<file path="src/rtl/spi_pkg.sv">
// Shared SPI definitions: default word width, bus mode and receiver state encoding.
package spi_pkg;

    localparam int unsigned SPI_WIDTH = 8;

    typedef struct packed {
        logic cpol;
        logic cpha;
        logic msb_first;
    } spi_mode_t;

    localparam spi_mode_t SPI_MODE = '{cpol: 1'b0, cpha: 1'b0, msb_first: 1'b1};

    typedef enum logic {
        IDLE = 1'b0,
        RECV = 1'b1
    } rx_state_e;

endpackage

</file>
<file path="src/rtl/spi_input_sync.sv">
// Multi-flop synchroniser for one asynchronous input, with rise/fall strobes on the synced level.
module spi_input_sync #(
    parameter int unsigned SYNC_STAGES = 2,
    parameter logic        RESET_VAL   = 1'b0
) (
    input  logic clk,
    input  logic reset,
    input  logic d,
    output logic q,
    output logic rise,
    output logic fall
);

    logic [SYNC_STAGES-1:0] sync_q;
    logic                   prev_q;

    always_ff @(posedge clk or posedge reset) begin
        if (reset) begin
            sync_q <= {SYNC_STAGES{RESET_VAL}};
            prev_q <= RESET_VAL;
        end else begin
            sync_q <= {sync_q[SYNC_STAGES-2:0], d};
            prev_q <= sync_q[SYNC_STAGES-1];
        end
    end

    assign q    = sync_q[SYNC_STAGES-1];
    assign rise = q & ~prev_q;
    assign fall = ~q & prev_q;

endmodule

</file>
<file path="src/rtl/spi_slave_rx.sv">
// SPI mode-0 target receiver: synchronises SCLK/MOSI/SS, shifts MSB-first words, valid/ack holding register.
module spi_slave_rx
    import spi_pkg::*;
#(
    parameter int unsigned DATA_WIDTH  = SPI_WIDTH,
    parameter int unsigned SYNC_STAGES = 2
) (
    input  logic                  clk,
    input  logic                  reset,
    input  logic                  SCLK,
    input  logic                  MOSI,
    input  logic                  SS,
    output logic [DATA_WIDTH-1:0] rx_data,
    output logic                  rx_valid,
    input  logic                  rx_ack,
    output logic                  overrun,
    output logic                  frame_err,
    output logic                  busy
);

    localparam int unsigned     CNT_W    = $clog2(DATA_WIDTH + 1);
    localparam logic [CNT_W-1:0] LAST_BIT = CNT_W'(DATA_WIDTH - 1);

    logic sclk_s, sclk_rise, sclk_fall;
    logic mosi_s, mosi_rise, mosi_fall;
    logic ss_s, ss_rise, ss_fall;
    logic unused_sync;

    spi_input_sync #(.SYNC_STAGES(SYNC_STAGES), .RESET_VAL(1'b0)) u_sync_sclk (
        .clk(clk), .reset(reset), .d(SCLK), .q(sclk_s), .rise(sclk_rise), .fall(sclk_fall)
    );
    spi_input_sync #(.SYNC_STAGES(SYNC_STAGES), .RESET_VAL(1'b0)) u_sync_mosi (
        .clk(clk), .reset(reset), .d(MOSI), .q(mosi_s), .rise(mosi_rise), .fall(mosi_fall)
    );
    // SS resets low so a select held across reset release never looks like a new frame.
    spi_input_sync #(.SYNC_STAGES(SYNC_STAGES), .RESET_VAL(1'b0)) u_sync_ss (
        .clk(clk), .reset(reset), .d(SS), .q(ss_s), .rise(ss_rise), .fall(ss_fall)
    );

    assign unused_sync = &{1'b0, sclk_s, sclk_fall, mosi_rise, mosi_fall, ss_s};

    rx_state_e               state_q, state_d;
    logic [CNT_W-1:0]        bit_cnt_q, bit_cnt_d;
    logic [DATA_WIDTH-1:0]   shift_q, shift_d;
    logic [DATA_WIDTH-1:0]   rx_data_q, rx_data_d;
    logic                    rx_valid_q, rx_valid_d;
    logic                    overrun_q, overrun_d;
    logic                    frame_err_q, frame_err_d;
    logic                    word_done;

    always_ff @(posedge clk or posedge reset) begin
        if (reset) begin
            state_q     <= IDLE;
            bit_cnt_q   <= '0;
            shift_q     <= '0;
            rx_data_q   <= '0;
            rx_valid_q  <= 1'b0;
            overrun_q   <= 1'b0;
            frame_err_q <= 1'b0;
        end else begin
            state_q     <= state_d;
            bit_cnt_q   <= bit_cnt_d;
            shift_q     <= shift_d;
            rx_data_q   <= rx_data_d;
            rx_valid_q  <= rx_valid_d;
            overrun_q   <= overrun_d;
            frame_err_q <= frame_err_d;
        end
    end

    always_comb begin
        state_d     = state_q;
        bit_cnt_d   = bit_cnt_q;
        shift_d     = shift_q;
        rx_data_d   = rx_data_q;
        rx_valid_d  = rx_valid_q;
        overrun_d   = 1'b0;
        frame_err_d = 1'b0;
        word_done   = 1'b0;

        case (state_q)
            IDLE: begin
                if (ss_fall) begin
                    state_d   = RECV;
                    bit_cnt_d = '0;
                    shift_d   = '0;
                end
            end
            RECV: begin
                // Deselect takes priority over a coincident SCLK edge.
                if (ss_rise) begin
                    state_d     = IDLE;
                    frame_err_d = (bit_cnt_q != '0);
                    bit_cnt_d   = '0;
                    shift_d     = '0;
                end else if (sclk_rise) begin
                    shift_d = {shift_q[DATA_WIDTH-2:0], mosi_s};
                    if (bit_cnt_q == LAST_BIT) begin
                        bit_cnt_d = '0;
                        word_done = 1'b1;
                    end else begin
                        bit_cnt_d = bit_cnt_q + 1'b1;
                    end
                end
            end
            default: state_d = IDLE;
        endcase

        if (rx_ack) begin
            rx_valid_d = 1'b0;
        end
        if (word_done) begin
            if (!rx_valid_q || rx_ack) begin
                rx_data_d  = shift_d;
                rx_valid_d = 1'b1;
            end else begin
                overrun_d = 1'b1;
            end
        end
    end

    assign rx_data   = rx_data_q;
    assign rx_valid  = rx_valid_q;
    assign overrun   = overrun_q;
    assign frame_err = frame_err_q;
    assign busy      = (state_q == RECV);

endmodule
</file>
<file path="config.mk">
export PLATFORM = ihp-sg13g2
export DESIGN_NAME = spi_slave_rx
export DESIGN_NICKNAME = d
export VERILOG_FILES = /design/src/rtl/spi_pkg.sv /design/src/rtl/spi_input_sync.sv /design/src/rtl/spi_slave_rx.sv
export SDC_FILE = /design/constraint.sdc
export NUM_CORES = 1
export LEC_CHECK = 0
export ABC_AREA = 1
export ABC_CLOCK_PERIOD_IN_PS = 2800
export BUFFER_PORTS_ARGS = -buffer_cell sg13g2_buf_4
export CAP_MARGIN = 0
export CORE_ASPECT_RATIO = 1.25
export CORE_MARGIN = 24
export CORE_UTILIZATION = 40
export CTS_CLUSTER_SIZE = 6
export DETAILED_ROUTE_END_ITERATION = 10
export HOLD_SLACK_MARGIN = 0.12
export MAX_ROUTING_LAYER = Metal4
export SYNTH_ARGS = -nofsm -noshare
export SYNTH_HDL_FRONTEND = slang
export SYNTH_SLANG_ARGS = --single-unit
</file>
<file path="constraint.sdc">
create_clock -name clk -period 2.8 [get_ports clk]
set_clock_uncertainty 0.05 [all_clocks]
set_input_delay 0.56 -clock clk [delete_from_list [all_inputs] [get_ports clk]]
set_output_delay 0.56 -clock clk [all_outputs]
set_load 0.05 [all_outputs]
</file>
-- Yosys cells after proc, flatten, opt, wreduce, memory -nomap -nowiden
Cells that the tools add are included.
- $add $sub $neg: 1
- equality and inequality tests: 3
- muxes and demuxes: 23
- bitwise operators: 7
- reduce and logical (&&, ||, !) cells: 5
- operators by type and width (kind ; number):
    $mux W8 ; 3
    $mux W4 ; 4
    $pmux W8 S2 ; 1
    $mux W1 ; 13
    $pmux W4 S2 ; 1
    $add A4 B1 Y4 const B ; 1
    $eq A4 B3 Y1 const B ; 1
    $not A1 Y1 ; 4
    $reduce_and A2 Y1 ; 2
    $reduce_bool A4 Y1 ; 1
    $and A1 B1 Y1 ; 3
    $ne A3 B3 Y1 const B ; 1
    $ne A2 B2 Y1 const B ; 1
    $pmux W1 S2 ; 1
    $logic_not A1 Y1 ; 1
    $logic_or A1 B1 Y1 ; 1
- register bits after elaboration: 32

-- Logic depth before layout (Yosys ltp)
Gate-level depths: netlist of the first run.
- word-level depth: 6
- gate-level depth with buffers: 9
- gate-level depth less buffers: 9

-- By module
A second synthesis of the first run with hierarchy kept.
- cells, all modules: 138
- area, all modules: 2434.9 um^2
- by module, submodules not included (module ; instances ; cells an instance ; area each (um^2)):
    spi_slave_rx ; 1 ; 114 ; 1868.8
    spi_input_sync ; 3 ; 8 ; 188.7

-- Least setup slack after synthesis of the first run
OpenSTA, ideal clock, no wires.
- kind: register to register
- from: register state_q, in the netlist busy
- to: register rx_data_q[0], in the netlist rx_data[0]
- setup time: 120 ps
- arrival time: 990 ps
- data required time: 2630 ps
- path slack: 1640 ps
- stages on the path, launching flop included: 8
- buffers on the path: 0
- cells stage by stage: dfrbpq_1 > nand2_2 > nor2_2 > nand2_2 > nor2_2 > inv_4 > nand2_1 > nand2_1
- cells in the longest elaborated chain, start to end: 2
- elaborated cells between the ends (all ways): 4
- ends and longest elaborated chain (element ; RTL line ; RTL):
    start, declared ; spi_slave_rx.sv:42 ; rx_state_e state_q, state_d;
    start signal, assigned ; spi_slave_rx.sv:61 ; state_q <= state_d;
    $not A1 Y1 or $mux W1 (tied branches) ; -- ;
    $pmux W8 S2 or $reduce_and A2 Y1 (tied branches) ; -- ;
    end signal, assigned ; spi_slave_rx.sv:64 ; rx_data_q <= rx_data_d;
    end, declared ; spi_slave_rx.sv:45 ; logic [DATA_WIDTH-1:0] rx_data_q, rx_data_d;
Parallel ways exist; a longest one is shown, timed or not.
A chain may end at the register's enable or synchronous reset.

-- Worst setup path after layout of the first run
- from: register state_q, in the netlist busy
- to: output port busy
- RTL lines (element ; RTL line ; RTL):
    end, declared ; spi_slave_rx.sv:18 ; output logic busy
No word-level cell between the ends.

==> results.py, run 1 <==
metrics = {
    "logic_synthesis": {
        "ys_seq_area_frac": 0.7024,
        "synth_seq_cells": 32,
        "syn_avg_cell_area_um2": 19.07,
        "netlist_instances": 117,
        "synth_warnings": 1,
        "synthesis.nets": 123,
        "ys_types": 16,
        "netlist_area_mm2": 0.002232,
    },
    "critical_path": {
        "path_buf_inv": 1,
        "r2r_slack_ns": 1.64,
        "slowest_delay_ns": 0.22,
        "slowest_stage": "dfrbpq_1",
        "arrival_ns": 0.58,
        "cp_max_fo": 4,
        "path_class": "register to primary output",
        "cp-start-kind": "register",
        "worstPathRequired_ns": 2.19,
        "cp-end-kind": "primary output",
        "cp_cell_sequence": "buf_4",
        "cpLargestDelayFamily": "flip-flops",
    },
    "detailed_routing": {
        "wl_metal2_mm": 1.611,
        "drtIter0Drc": 25,
        "dr_total_vias": 793,
        "drt-total-wl_mm": 2.916,
        "drc": 0,
        "avgViaCountPerCell": 5.322,
        "wl_per_cell_um": 19.57,
        "wl_metal4_um": 0,
        "first_pass_iters": 2,
        "postRouteAntennaNets": 0,
        "wl_metal3_mm": 1.304,
    },
    "clock_network": {
        "clk_transition_reported_paths_ns": 0.03,
        "htree_num_levels": 3,
        "numCtsBuffers": 9,
        "hold_buffers": 0,
        "ctsResizeCount": 0,
        "postCtsSetupBuffers": 0,
        "cts-root-buf": "buf_4",
        "cts.path.max_buffers": 2,
        "clock_latency_ns": 0.21,
        "cts_tree": "done",
        "numClockSinks": 32,
    },
    "timing": {
        "rsz0062_at_grt": "no",
        "setup_slack_ns": 1.611,
        "fmax_ghz": 0.8411,
        "holdWs_ns": 0.1428,
        "tns_ns": 0,
        "drv_fanout": 0,
        "period_share": 0.4246,
        "hold_viol": 0,
        "finalSetupViolCount": 0,
        "maxSlewHeadroom": 0.9091,
        "min_period_ns": 1.189,
        "drv_slew": 0,
        "worst_pin_slew_ns": 0.2278,
    },
    "layout": {
        "nets": 157,
        "design_area_mm2": 0.002653,
        "layout-drive-gt1-share": 0.2215,
        "syn_to_final_growth_pct": 18.86,
        "antenna_cells": 0,
    },
    "global_routing": {
        "grt_antenna_before_repair": 0,
        "overflow": 0,
        "grt_pass1_vias": 868,
        "grt_max_degree": 9,
        "groute.usage.overall": 0.04365,
        "grt_pass1_wl_mm": 4.982,
    },
    "floorplan": {
        "io_pins": 18,
        "taps": 0,
        "row_count": 21,
        "die_h_um": 131.5,
        "dieArea_mm2": 0.01510,
        "initial_core_util": 0.4214,
        "coreArea_mm2": 0.005296,
        "fp.dieW_um": 114.8,
    },
    "run_status": {
        "status": "complete, no violations",
    },
    "job": {
        "max_cap_viol_count": 0,
    },
    "place": {
        "place_congestion": 0.5715,
        "port_buffers": 17,
        "hpwlAfterDp_mm": 2.293,
        "place_ws_ns": 1.399,
        "postPlaceCellArea_mm2": 0.002522,
    },
    "pwr": {
        "ir_worst_vdd_mv": 2.775,
        "power_density_mw_per_mm2": 354.3,
        "cellLeakagePower_nw": 179.0,
    },
    "min_path": {
        "min_path_type": "register to register",
    },
}
## registers in the layout (all words and copies together) (netlist names)
| name | cells |
|---|---|
| busy | 1 |
| shift_q | 8 |
| frame_err | 1 |
| bit_cnt_q | 4 |
| overrun | 1 |
| u_sync_sclk.sync_q | 2 |
| rx_valid | 1 |
| u_sync_sclk.prev_q | 1 |
| u_sync_ss.sync_q | 2 |
| u_sync_ss.prev_q | 1 |
| u_sync_mosi.sync_q | 2 |
| rx_data | 8 |
## placed cells by master, fill, tap and decap left out, drive strengths merged
cell    instances
nor2            5
buf            33
mux2            1
dfrbpq         32
inv             8
nand2          57
nor4            1
a21oi           3
nor3            3
nor2b           3
nand2b          2
nand3           1
## Yosys cell counts
cell	number	share of area
a21oi_1	3	0.012
nand3_1	1	0.0041
nand2_1	54	0.18
dfrbpq_1	32	0.70
nor2b_1	3	0.012
nor3_1	3	0.012
inv_2	1	0.0033
inv_4	1	0.0049
inv_1	6	0.015
mux2_1	1	0.0081
nor2_1	3	0.0098
nor4_1	1	0.0049
nor2_2	2	0.0098
nand2_2	3	0.015
buf_1	1	0.0033
nand2b_1	2	0.0081
## final timing paths
check                                                     start                               to  cells after the start
worst max-delay path                             busy$_DFF_PP0_                             busy                      1
worst min-delay path            u_sync_sclk.sync_q[0]$_DFF_PP0_  u_sync_sclk.sync_q[1]$_DFF_PP0_                      0
worst max register to register       u_sync_ss.prev_q$_DFF_PP0_           rx_data[1]$_DFFE_PP0P_                     10
worst min register to register  u_sync_sclk.sync_q[0]$_DFF_PP0_  u_sync_sclk.sync_q[1]$_DFF_PP0_                      0
max in group asynchronous                                 reset                overrun$_DFF_PP0_                      4
min in group asynchronous                                 reset  u_sync_sclk.sync_q[1]$_DFF_PP0_                      2
## per-layer routing
metal,part of all wire,up-vias,global-route usage
Metal2,0.55,336,0.07492
Metal4,0,0,0
Metal5,0,-,-
Metal1,-,457,-
Metal3,0.45,0,0.05362
## cells by family (layout without fill, tap and decap cells)
group / after synthesis / count (layout) / synth area share
mux: 1 / 1 / 0.008130
compound gates: 3 / 3 / 0.01220
buf+inv: 9 / 41 / 0.02602
simple gates: 72 / 72 / 0.2512
flops: 32 / 32 / 0.7024
## per-stage QoR
step | util | cells | power (mW)
6_report | 0.5009 | 149 | 0.9399
5_1_grt | 0.5009 | 149 | 0.9726
4_1_cts | 0.5009 | 149 | 0.9469
3_5_place_dp | 0.4762 | 140 | 0.7348
3_3_place_gp | 0.4762 | 140 | 0.7322
2_1_floorplan | - | 117 | 0.7132
## power breakdown
group / internal [mW] / switching (mW)
combinational: 0.0258 / 0.0354
clock: 0.117 / 0.0952
sequential: 0.652 / 0.0142
## final cells by class
cell class	instances	area, um2
Timing Repair Buffer	24	297.6
Clock buffer	9	130.6
Fill cell	307	2644
Multi-Input combinational cell	76	606.0
Inverter	8	50.80
Sequential cell	32	1568
## worst register-to-register path: cells and delay by family (launching register included)
kind,cells,stage delay (ns)
flops,1,0.19
simple gates,7,0.50
buf+inv,3,0.29
No activity file was read; power rests on OpenSTA's default activity.
==> run 2, diff against run 1 <==
ABC_CLOCK_PERIOD_IN_PS = 1210   (was 2800)
clock period = 1.21 ns   (was 2.8 ns; I/O delays follow)
==> results.py, run 2 (synthesis gave the netlist of run 1 again) <==
metrics = {
    "critical_path": {
        "cp_max_fo": 8,
        "r2r_cells": 8,
        "arrival_ns": 1.13,
        "r2r_end": "rx_data[7]$_DFFE_PP0P_",
        "cp-end-kind": "register",
        "r2r_slack_ns": 0.12,
        "path_class": "register to register",
        "r2r-start": "bit_cnt_q[0]$_DFFE_PP0P_",
        "worstPathRequired_ns": 1.26,
        "cp-start-kind": "register",
    },
    "floorplan": {
        "initial_core_util": 0.4214,
        "coreArea_mm2": 0.005296,
        "fp.dieW_um": 114.8,
        "dieArea_mm2": 0.01510,
        "die_h_um": 131.5,
        "row_count": 21,
        "taps": 0,
        "io_pins": 18,
    },
    "place": {
        "place_ws_ns": 0.1590,
        "postPlaceCellArea_mm2": 0.002537,
        "hpwlAfterDp_mm": 2.530,
        "place_congestion": 0.5654,
        "port_buffers": 17,
    },
    "detailed_routing": {
        "drc": 0,
        "postRouteAntennaNets": 0,
        "dr_total_vias": 838,
        "drtIter0Drc": 21,
        "wl_per_cell_um": 21.77,
        "drt-total-wl_mm": 3.331,
        "first_pass_iters": 4,
        "avgViaCountPerCell": 5.477,
    },
    "pwr": {
        "ir_worst_vdd_mv": 5.322,
        "p_total_mw": 2.193,
        "power_density_mw_per_mm2": 807.3,
        "cellLeakagePower_nw": 177.9,
    },
    "min_path": {
        "hold_end": "u_sync_mosi.sync_q[1]$_DFF_PP0_",
        "min_path_type": "register to register",
        "min_path_cells": 0,
        "min-delay-start": "u_sync_mosi.sync_q[0]$_DFF_PP0_",
    },
    "global_routing": {
        "grt_antenna_before_repair": 0,
        "groute.usage.overall": 0.04914,
        "overflow": 0,
        "grt_pass1_vias": 859,
        "grt_pass1_wl_mm": 5.450,
        "grt_max_degree": 9,
    },
    "layout": {
        "antenna_cells": 0,
        "design_area_mm2": 0.002716,
        "layout_common_cells": "54 x nand2_1, 32 x dfrbpq_1, 26 x buf_4",
        "syn_to_final_growth_pct": 21.71,
        "layout-drive-gt1-share": 0.2418,
        "layout_commonest_cell": "nand2_1",
        "nets": 161,
    },
    "timing": {
        "drv_fanout": 0,
        "setup_slack_ns": 0.1215,
        "rsz0062_at_grt": "no",
        "finalSetupViolCount": 0,
        "worst_pin_slew_ns": 0.1867,
        "hold_viol": 0,
        "tns_ns": 0,
        "period_share": 0.8996,
        "min_period_ns": 1.089,
        "drv_slew": 0,
        "fmax_ghz": 0.9187,
        "maxSlewHeadroom": 0.9255,
    },
    "clock_network": {
        "clock_latency_ns": 0.22,
        "postCtsSetupBuffers": 0,
        "cts-root-buf": "buf_4",
        "cts_tree": "done",
        "numClockSinks": 32,
        "cts.path.max_buffers": 2,
        "numCtsBuffers": 9,
        "htree_num_levels": 3,
        "clk_transition_reported_paths_ns": 0.04,
    },
    "run_status": {
        "status": "complete, no violations",
    },
    "job": {
        "max_cap_viol_count": 0,
    },
}
==> run 2: worst max-delay path by stage <==
stage                                   to                     start  cells past startpoint  slack [ns]
floorplan           rx_data[0]$_DFFE_PP0P_            busy$_DFF_PP0_                      7        0.05
global placement    rx_data[0]$_DFFE_PP0P_  bit_cnt_q[0]$_DFFE_PP0P_                      8        0.18
detailed placement  rx_data[7]$_DFFE_PP0P_  bit_cnt_q[0]$_DFFE_PP0P_                      8        0.16
CTS                 rx_data[7]$_DFFE_PP0P_  bit_cnt_q[0]$_DFFE_PP0P_                      8        0.13
global route        rx_data[2]$_DFFE_PP0P_  bit_cnt_q[0]$_DFFE_PP0P_                      8        0.01
finish              rx_data[7]$_DFFE_PP0P_  bit_cnt_q[0]$_DFFE_PP0P_                      8        0.12
==> run 2: through the flow <==
| step | util | hold WS (ns) | instances |
|---|---|---|---|
| final | 0.5128 | 0.1430 | 153 |
| after detailed placement | 0.4789 | 0.1342 | 141 |
| after floorplan | - | 0.1336 | 117 |
| after global placement | 0.4789 | 0.1342 | 141 |
| after global routing | 0.5128 | 0.1462 | 153 |
| after CTS | 0.5128 | 0.1452 | 153 |
==> run 2: what timing repair did <==
item                                    CTS  global route
endpoints found under the hold margin     3             0
endpoints found under the setup margin    0             0
resized for setup                         0             0
hold buffers                              3             0
==> run 2: worst max-delay path, stage by stage, from the launching register on <==
cell	delay, ns
dfrbpq_1	0.23
nand2_1	0.08
nor3_1	0.14
nand2_2	0.10
nor2_2	0.06
buf_2	0.13
inv_4	0.06
nand2_1	0.04
nand2_1	0.06
==> run 2: layout make-up <==
type	count	area, um2
clock buffers	9	130.6
fillers	292	2580
inverters	8	50.80
multi-input cells	76	606.0
flip-flops and latches	32	1568
repair buffers	28	361.1
==> run 2: power by group <==
part	internal, mW	total, mW	switching [mW]
sequential	1.51	1.54	0.0353
combinational	0.0670	0.153	0.0860
clock	0.271	0.496	0.225
==> run 2: per-layer routing <==
metal,track usage,wire length [um]
Metal2,0.09150,1909
Metal3,0.05461,1363
Metal4,0,58
Metal5,-,0
==> run 3, diff against run 2 <==
CELL_PAD_IN_SITES_DETAIL_PLACEMENT = 1   (was unset)
CELL_PAD_IN_SITES_GLOBAL_PLACEMENT = 1   (was unset)
MAX_ROUTING_LAYER = unset   (was Metal4)
PLACE_DENSITY_LB_ADDON = 0.1   (was unset)
SKIP_CTS_REPAIR_TIMING = 1   (was unset)
==> results.py, run 3 (synthesis gave the netlist of run 1 again) <==
metrics = {
    "pwr": {
        "ir_worst_vdd_mv": 3.598,
        "cellLeakagePower_nw": 163.9,
        "power_density_mw_per_mm2": 801.3,
    },
    "clock_network": {
        "clock_latency_ns": 0.21,
        "cts_tree": "done",
        "htree_num_levels": 3,
        "numCtsBuffers": 9,
        "cts-root-buf": "buf_4",
        "cts.path.max_buffers": 2,
        "numClockSinks": 32,
        "clk_transition_reported_paths_ns": 0.04,
    },
    "critical_path": {
        "r2r_end": "rx_data[0]$_DFFE_PP0P_",
        "cp-end-kind": "register",
        "r2r_cells": 7,
        "setup.worst_path.start": "bit_cnt_q[0]$_DFFE_PP0P_",
        "r2r-start": "bit_cnt_q[0]$_DFFE_PP0P_",
        "cp_max_fo": 7,
        "cp-start-kind": "register",
        "setup.worst_path.end": "rx_data[0]$_DFFE_PP0P_",
        "arrival_ns": 1.11,
        "worstPathRequired_ns": 1.26,
        "r2r_slack_ns": 0.15,
        "path_class": "register to register",
    },
    "floorplan": {
        "die_h_um": 131.5,
        "row_count": 21,
        "taps": 0,
        "fp.dieW_um": 114.8,
        "io_pins": 18,
        "coreArea_mm2": 0.005296,
        "dieArea_mm2": 0.01510,
        "initial_core_util": 0.4214,
    },
    "timing": {
        "tns_ns": 0,
        "fmax_ghz": 0.9418,
        "period_share": 0.8776,
        "worst_pin_slew_ns": 0.2334,
        "drv_slew": 0,
        "finalSetupViolCount": 0,
        "maxSlewHeadroom": 0.9069,
        "drv_fanout": 0,
        "min_period_ns": 1.062,
        "rsz0062_at_grt": "no",
        "hold_viol": 0,
    },
    "detailed_routing": {
        "drc": 0,
        "postRouteAntennaNets": 0,
        "dr_total_vias": 842,
        "avgViaCountPerCell": 5.432,
        "first_pass_iters": 3,
        "drtIter0Drc": 16,
        "drt-total-wl_mm": 3.487,
        "wl_per_cell_um": 22.50,
    },
    "layout": {
        "utilization": 0.5180,
        "syn_to_final_growth_pct": 22.93,
        "num-fill-cells": 341,
        "layout-drive-gt1-share": 0.2323,
        "antenna_cells": 0,
        "layoutNonFillerInstCount": 155,
        "layout_common_cells": "54 x nand2_1, 32 x dfrbpq_1, 26 x buf_4",
        "design_area_mm2": 0.002743,
        "nets": 163,
        "layout_commonest_cell": "nand2_1",
    },
    "place": {
        "place_inst": 143,
        "place_congestion": 0.4600,
        "port_buffers": 17,
        "postPlaceCellArea_mm2": 0.002562,
        "hpwlAfterDp_mm": 2.744,
    },
    "global_routing": {
        "grt_max_degree": 9,
        "grt_pass1_wl_mm": 5.860,
        "grt_pass1_vias": 943,
        "groute.usage.overall": 0.03808,
        "overflow": 0,
        "grt_antenna_before_repair": 0,
    },
    "job": {
        "max_cap_viol_count": 0,
    },
    "run_status": {
        "status": "complete, no violations",
    },
    "min_path": {
        "min_path_type": "register to register",
    },
}
==> run 3: how the worst min path moves through the flow <==
stage | from | end | slack [ns] | cells past startpoint
after floorplan | u_sync_mosi.sync_q[0]$_DFF_PP0_ | u_sync_mosi.sync_q[1]$_DFF_PP0_ | 0.13 | 0
after global placement | u_sync_ss.sync_q[0]$_DFF_PP0_ | u_sync_ss.sync_q[1]$_DFF_PP0_ | 0.14 | 0
after detailed placement | u_sync_sclk.sync_q[0]$_DFF_PP0_ | u_sync_sclk.sync_q[1]$_DFF_PP0_ | 0.14 | 0
after CTS | SCLK | u_sync_sclk.sync_q[0]$_DFF_PP0_ | 0.06 | 1
after global routing | u_sync_sclk.sync_q[0]$_DFF_PP0_ | u_sync_sclk.sync_q[1]$_DFF_PP0_ | 0.15 | 0
final | u_sync_sclk.sync_q[0]$_DFF_PP0_ | u_sync_sclk.sync_q[1]$_DFF_PP0_ | 0.14 | 0
==> run 3: cell type report <==
class / count / area [um2] / share of cell area
clock buffers: 9 / 130.6 / 0.04762
repair buffers: 30 / 388.3 / 0.1415
multi-input cells: 76 / 606.0 / 0.2209
inverters: 8 / 50.80 / 0.01852
flip-flops and latches: 32 / 1568 / 0.5714
==> run 3: layer usage <==
metal / vias up / wire length, um / global-route usage
Metal4: 0 / 16 / 0
Metal1: 466 / - / -
Metal3: 6 / 1451 / 0.05856
Metal2: 370 / 2019 / 0.09733
Metal5: - / 0 / 0
==> run 3: power breakdown <==
part	internal, mW	switching [mW]
logic	0.0738	0.0888
clock network	0.271	0.220
registers	1.51	0.0356
==> run 3: metrics by stage <==
stage / setup WS (ns) / hold WS (ns) / power (mW)
finish: 0.1482 / 0.1437 / 2.198
global route: 0.04061 / 0.1481 / 2.289
CTS: 0.08375 / 0.05534 / 2.214
detailed placement: 0.09717 / 0.1370 / 1.720
global placement: 0.1066 / 0.1353 / 1.714
floorplan: 0.05004 / 0.1336 / 1.650
==> run 3: worst max-delay path: stages (launching register included) <==
cell	delay [ns]
dfrbpq_1	0.23
nand2_1	0.08
nor3_1	0.14
nand2_2	0.10
nor2_2	0.10
buf_2	0.14
nand2_1	0.07
nand2_1	0.04
